## src/rtl/note_sequencer.sv

```systemverilog
// Note-table sequencer: plays programmed entries at a set tempo,
// driving the counter phase step, waveform select and gate.
module note_sequencer #(
  parameter int NOTES   = 8,
  parameter int ADDER_W = 16,
  parameter int UNIT    = 64,
  parameter int TEMPO_W = 16,
  localparam int AW     = $clog2(NOTES)
) (
  input  logic               clk,
  input  logic               reset,
  input  logic               start,
  input  logic               stop,
  input  logic               loop,
  input  logic [TEMPO_W-1:0] tempo,
  input  logic               wr_en,
  input  logic [AW-1:0]      wr_addr,
  input  logic [3:0]         wr_note,
  input  logic [3:0]         wr_len,
  input  logic [2:0]         wr_wave,
  output logic [ADDER_W-1:0] adder,
  output logic [2:0]         wave_sel,
  output logic               gate,
  output logic               busy,
  output logic               done,
  output logic [AW-1:0]      pos
);

  typedef enum logic [1:0] {
    S_IDLE,
    S_LOAD,
    S_PLAY,
    S_DONE
  } state_t;

  state_t r_state;
  state_t w_next;

  logic [3:0]         r_note [NOTES];
  logic [3:0]         r_len  [NOTES];
  logic [2:0]         r_wave [NOTES];

  logic [ADDER_W-1:0] r_adder;
  logic [2:0]         r_wsel;
  logic               r_gate;
  logic               r_busy;
  logic               r_done;
  logic [AW-1:0]      r_pos;
  logic [TEMPO_W-1:0] r_tick;
  logic [3:0]         r_beat;

  logic [ADDER_W-1:0] w_adder;
  logic [2:0]         w_wsel;
  logic               w_gate;
  logic               w_done;
  logic [AW-1:0]      w_pos;
  logic [TEMPO_W-1:0] w_tick;
  logic [3:0]         w_beat;

  logic [3:0]         w_note;
  logic [3:0]         w_len;
  logic [2:0]         w_ewave;
  logic [ADDER_W-1:0] w_step;
  logic [TEMPO_W-1:0] w_tlast;
  logic               w_tend;
  logic               w_lastpos;

  assign w_note    = r_note[r_pos];
  assign w_len     = r_len[r_pos];
  assign w_ewave   = r_wave[r_pos];
  assign w_step    = ADDER_W'(w_note) * ADDER_W'(UNIT);
  assign w_tlast   = (tempo == '0) ? '0 : tempo - 1'b1;
  // >= keeps a beat from overrunning when tempo drops mid-beat
  assign w_tend    = (r_tick >= w_tlast);
  assign w_lastpos = (r_pos == AW'(NOTES - 1));

  always_comb begin
    w_next  = r_state;
    w_adder = r_adder;
    w_wsel  = r_wsel;
    w_gate  = r_gate;
    w_done  = 1'b0;
    w_pos   = r_pos;
    w_tick  = r_tick;
    w_beat  = r_beat;
    unique case (r_state)
      S_IDLE: begin
        w_adder = '0;
        w_gate  = 1'b0;
        if (start && !stop) begin
          w_next = S_LOAD;
          w_pos  = '0;
        end
      end
      S_LOAD: begin
        w_gate = 1'b0;
        if (w_len == 4'd0) begin
          if (r_pos != '0 && loop) begin
            w_pos = '0;
          end else begin
            w_next  = S_DONE;
            w_done  = 1'b1;
            w_adder = '0;
          end
        end else begin
          w_next  = S_PLAY;
          w_adder = w_step;
          w_wsel  = w_ewave;
          w_gate  = (w_note != 4'd0);
          w_beat  = w_len;
          w_tick  = '0;
        end
      end
      S_PLAY: begin
        if (w_tend) begin
          w_tick = '0;
          w_beat = r_beat - 4'd1;
          if (r_beat == 4'd1) begin
            w_gate = 1'b0;
            if (!w_lastpos) begin
              w_pos  = r_pos + 1'b1;
              w_next = S_LOAD;
            end else if (loop) begin
              w_pos  = '0;
              w_next = S_LOAD;
            end else begin
              w_next  = S_DONE;
              w_done  = 1'b1;
              w_adder = '0;
            end
          end
        end else begin
          w_tick = r_tick + 1'b1;
        end
      end
      S_DONE: begin
        w_next  = S_IDLE;
        w_adder = '0;
        w_gate  = 1'b0;
      end
    endcase
    if (stop && r_state != S_IDLE) begin
      w_next  = S_IDLE;
      w_adder = '0;
      w_gate  = 1'b0;
      w_pos   = '0;
      w_done  = 1'b0;
    end
  end

  always_ff @(posedge clk) begin
    if (reset) begin
      r_state <= S_IDLE;
      r_adder <= '0;
      r_wsel  <= '0;
      r_gate  <= 1'b0;
      r_busy  <= 1'b0;
      r_done  <= 1'b0;
      r_pos   <= '0;
      r_tick  <= '0;
      r_beat  <= '0;
      for (int i = 0; i < NOTES; i++) begin
        r_note[i] <= '0;
        r_len[i]  <= '0;
        r_wave[i] <= '0;
      end
    end else begin
      r_state <= w_next;
      r_adder <= w_adder;
      r_wsel  <= w_wsel;
      r_gate  <= w_gate;
      r_busy  <= (w_next != S_IDLE);
      r_done  <= w_done;
      r_pos   <= w_pos;
      r_tick  <= w_tick;
      r_beat  <= w_beat;
      if (wr_en && !r_busy) begin
        r_note[wr_addr] <= wr_note;
        r_len[wr_addr]  <= wr_len;
        r_wave[wr_addr] <= wr_wave;
      end
    end
  end

  assign adder    = r_adder;
  assign wave_sel = r_wsel;
  assign gate     = r_gate;
  assign busy     = r_busy;
  assign done     = r_done;
  assign pos      = r_pos;

endmodule

```

## config.mk

```make
export PLATFORM = ihp-sg13g2
export DESIGN_NAME = note_sequencer
export DESIGN_NICKNAME = d
export VERILOG_FILES = /design/src/rtl/note_sequencer.sv
export SDC_FILE = /design/constraint.sdc
export NUM_CORES = 1
export LEC_CHECK = 0
export BUFFER_PORTS_ARGS = -buffer_cell sg13g2_buf_4
export CAP_MARGIN = 25
export CORE_AREA = 18 18 190 193
export DETAILED_ROUTE_END_ITERATION = 7
export DIE_AREA = 0 0 208 211
export PLACE_DENSITY = 0.64
export SLEW_MARGIN = 20
export SYNTH_ARGS = -nofsm -noshare
export SYNTH_HDL_FRONTEND = slang
export SYNTH_SLANG_ARGS = --single-unit
```

## constraint.sdc

```tcl
create_clock -name clk -period 1.8 [get_ports clk]
set_input_delay 0 -clock clk [delete_from_list [all_inputs] [get_ports clk]]
set_output_delay 0 -clock clk [all_outputs]
set_load 0.1 [all_outputs]
```

==> reports/results.tsv <==
metric	value	unit
Nets	1113	
hold path start	wr_addr[1]	
Seq/Total Area, Yosys	45.4	%
Main synth FF type	dfrbpq_1	
total CTS buffers	49	
clock period minus worst slack	1790	ps
Final Hold Fails	0	
Critical Path Start Type	flop	
synth unique cells	40	
RSZ-0062 raised after global routing	true	
Clk pwr share	45.9	%
Post-Synthesis Cells	824	
Chip Height	211	um
Die Area	43900	um^2
area of the mapped netlist	13600	um^2
WL/cell	22.8	um
largest family of logic cells by synthesized area	simple AND/OR/NAND/NOR gates	
IO buf count	48	
Mean Syn Cell Area	16.5	um^2
Critical Path AT	2020	ps
Tcrit/Tclk final	99.6	%
RR Endpoint	pos[2]	
num tapcells	0	
Antenna Cells	0	
xor/xnor share of the synthesized area	1.39	%
CTS tree	built	
f_max	558	MHz
dpl hpwl	18300	um
vias in the first global route	6122	
largest net degree at the start of global routing	17	
CTS root buffer	buf_8	
Horiz. Die Dim	208	um
Congestion Overflow GR	0	
LEAKAGE	898	nW
Max Root-Sink Buffers	3	
first drt pass iteration count	4	
DR vias	5939	
simple-gate area share of the yosys netlist	23.0	%
Routability Congestion	0.459	
Ports	61	
pins over their fanout limit	1	
total track usage	7.49	%
final core occ	57.3	%
Setup Skew	3.82	ps
DRC Markers	0	
pwr dens	470	nW/um^2
htree depth	5	
Site Rows	46	
max cap viols	0	
drt initial violations	209	
Crit Path Class	flop to flop	
clk slew on worst S/H paths	20	ps
mux cell area share after synthesis	12.4	%
Crit Path Max Fanout	5	
Slew Limit Fails	0	
Routed Antenna Nets	0	
via/cell ratio	5.51	
Pint	6.68	mW
Area Overhead vs Synth	25.5	%
Reg-to-Reg Start	r_tick[2]	
hold endpoint	r_len[7][2]	
worst reg-to-reg path cell count	12	
complex-gate fraction of the synthesized area	10.1	%
Final setup violation count	0	
Worst-Margin Slew	341	ps
failing checks	fanout limit	
initial antenna violation count	0	
status	complete, but fails checks	
CP required	2030	ps
R2R Setup Slk	7	ps
share of layout cells above drive strength 1	14.5	%
Worst Hold Slack	29.1	ps
Flop pwr share	48.5	%
Slew HR	86.4	%
Sw Share	16.6	%
endpoint type of the worst setup path	flop	
Yosys Warn Count	1	
hold depth	4	
core area	29800	um^2
first-pass GRT wire length	38600	um
Synth Register Bits	126	
TritonCTS Sinks	126	
Net Sw Power	1.33	mW
worst skew pair latency	370	ps
Hold Crit Class	input pin to flop	
Logic pwr share	5.6	%
Initial Util	45.6	%
final WL	24600	um
maximum VDD drop	10500	uV
Yosys cell counts (6+ instances only):
library cell,n,area [um^2]
nor3_1,26,236
nand2_1,103,748
dfrbpq_1,126,6170
nor2b_1,48,435
nor2_1,33,240
mux2_1,47,853
mux4_1,22,838
nand2b_1,71,644
xnor2_1,9,131
buf_4,13,189
or2_1,6,54.4
and2_1,18,163
buf_1,70,508
nand3_1,8,72.6
inv_1,27,147
buf_8,6,142
a21oi_1,24,218
o21ai_1,98,889
a22oi_1,8,86.8
cell families (layout without fill, tap and decap cells):
family / Yosys count / in the layout
simple gates: 351 / 351
flops: 126 / 126
buf+inv: 120 / 237
xor+xnor: 13 / 13
compound gates: 143 / 143
mux: 69 / 69
other cells: 2 / 138
sequential cells by signal (all words and copies together) (netlist names), named ones only:
name	flops
r_len	32
r_note	32
r_wave	24
r_tick	16
adder	4
r_beat	4
pos	3
wave_sel	3
r_state	2
busy	1
done	1
gate	1
power groups by stage:
stage	registers [mW]	clock network [mW]	logic (mW)
global route	3.89	3.86	0.487
detailed placement	3.92	0	0.416
CTS	3.89	3.73	0.438
floorplan	3.93	0	0.304
finish	3.89	3.68	0.447
global placement	3.92	0	0.414
critical path, cell delays in order (launching register included):
cell,delay (ps)
dfrbpq_2,190
and2_2,100
o21ai_1,90
a221oi_1,110
a221oi_1,210
nor3_1,90
o21ai_1,130
a21oi_2,100
buf_8,90
o21ai_1,170
buf_8,140
mux2_1,170
a21oi_2,70
stage by stage:
step	setup TNS (ps)	worst slack, ps	power, mW	instances	area (um^2)
final	0	6.98	8.02	1077	17100
after global routing	-529	-74.2	8.25	1077	17100
after CTS	-46.1	-10.5	8.06	1073	17000
after detailed placement	-2290	-159	4.34	1006	15200
after global placement	-1590	-115	4.33	1006	15200
after floorplan	0	11.5	4.23	960	14600
how the worst max path moves through the flow:
stage               from   endpoint  slack [ps]  depth (start not counted)
2_1_floorplan       flop  r_tick[5]          10                         12
3_3_place_gp    tempo[0]       flop        -110                         14
3_5_place_dp    tempo[0]       flop        -160                         14
4_1_cts        r_tick[2]     pos[1]         -10                         12
5_1_grt        r_tick[2]       flop         -70                         12
6_report       r_tick[2]     pos[2]           7                         12
layout by cell type (no fill, tap or decap), types with 22 or more instances in the layout:
cell,n
buf_1,68
buf_4,51
buf_8,39
dfrbpq_1,122
inv_1,29
mux2_1,46
mux4_1,22
nand2_1,102
nand2b_1,70
nor2_1,32
nor2b_1,48
nor3_1,26
o21ai_1,98
tiehi,126
area by class of cell:
type / instances / area [um^2]
Clock inverter: 2 / 10.9
Sequential cell: 126 / 6180
Inverter: 27 / 147
Fill cell: 1626 / 12700
Clock buffer: 49 / 1500
Tie cell: 138 / 1000
Timing Repair Buffer: 159 / 1790
Multi-Input combinational cell: 576 / 6430
layer usage:
metal | global-route usage [%] | wire, um | vias to the layer above
Metal2 | 18.8 | 13700 | 2599
Metal5 | 0 | 7 | -
Metal1 | - | - | 3259
Metal3 | 11.8 | 10400 | 79
Metal4 | 0.0595 | 408 | 2
timing repair:
action,CTS,global route
pin swaps,11,19
hold buffers,14,0
endpoints found under the setup margin,13,31
gates resized for setup,3,18
endpoints found under the hold margin,97,0
setup buffers,2,4
(Power assumes the default switching activity.)
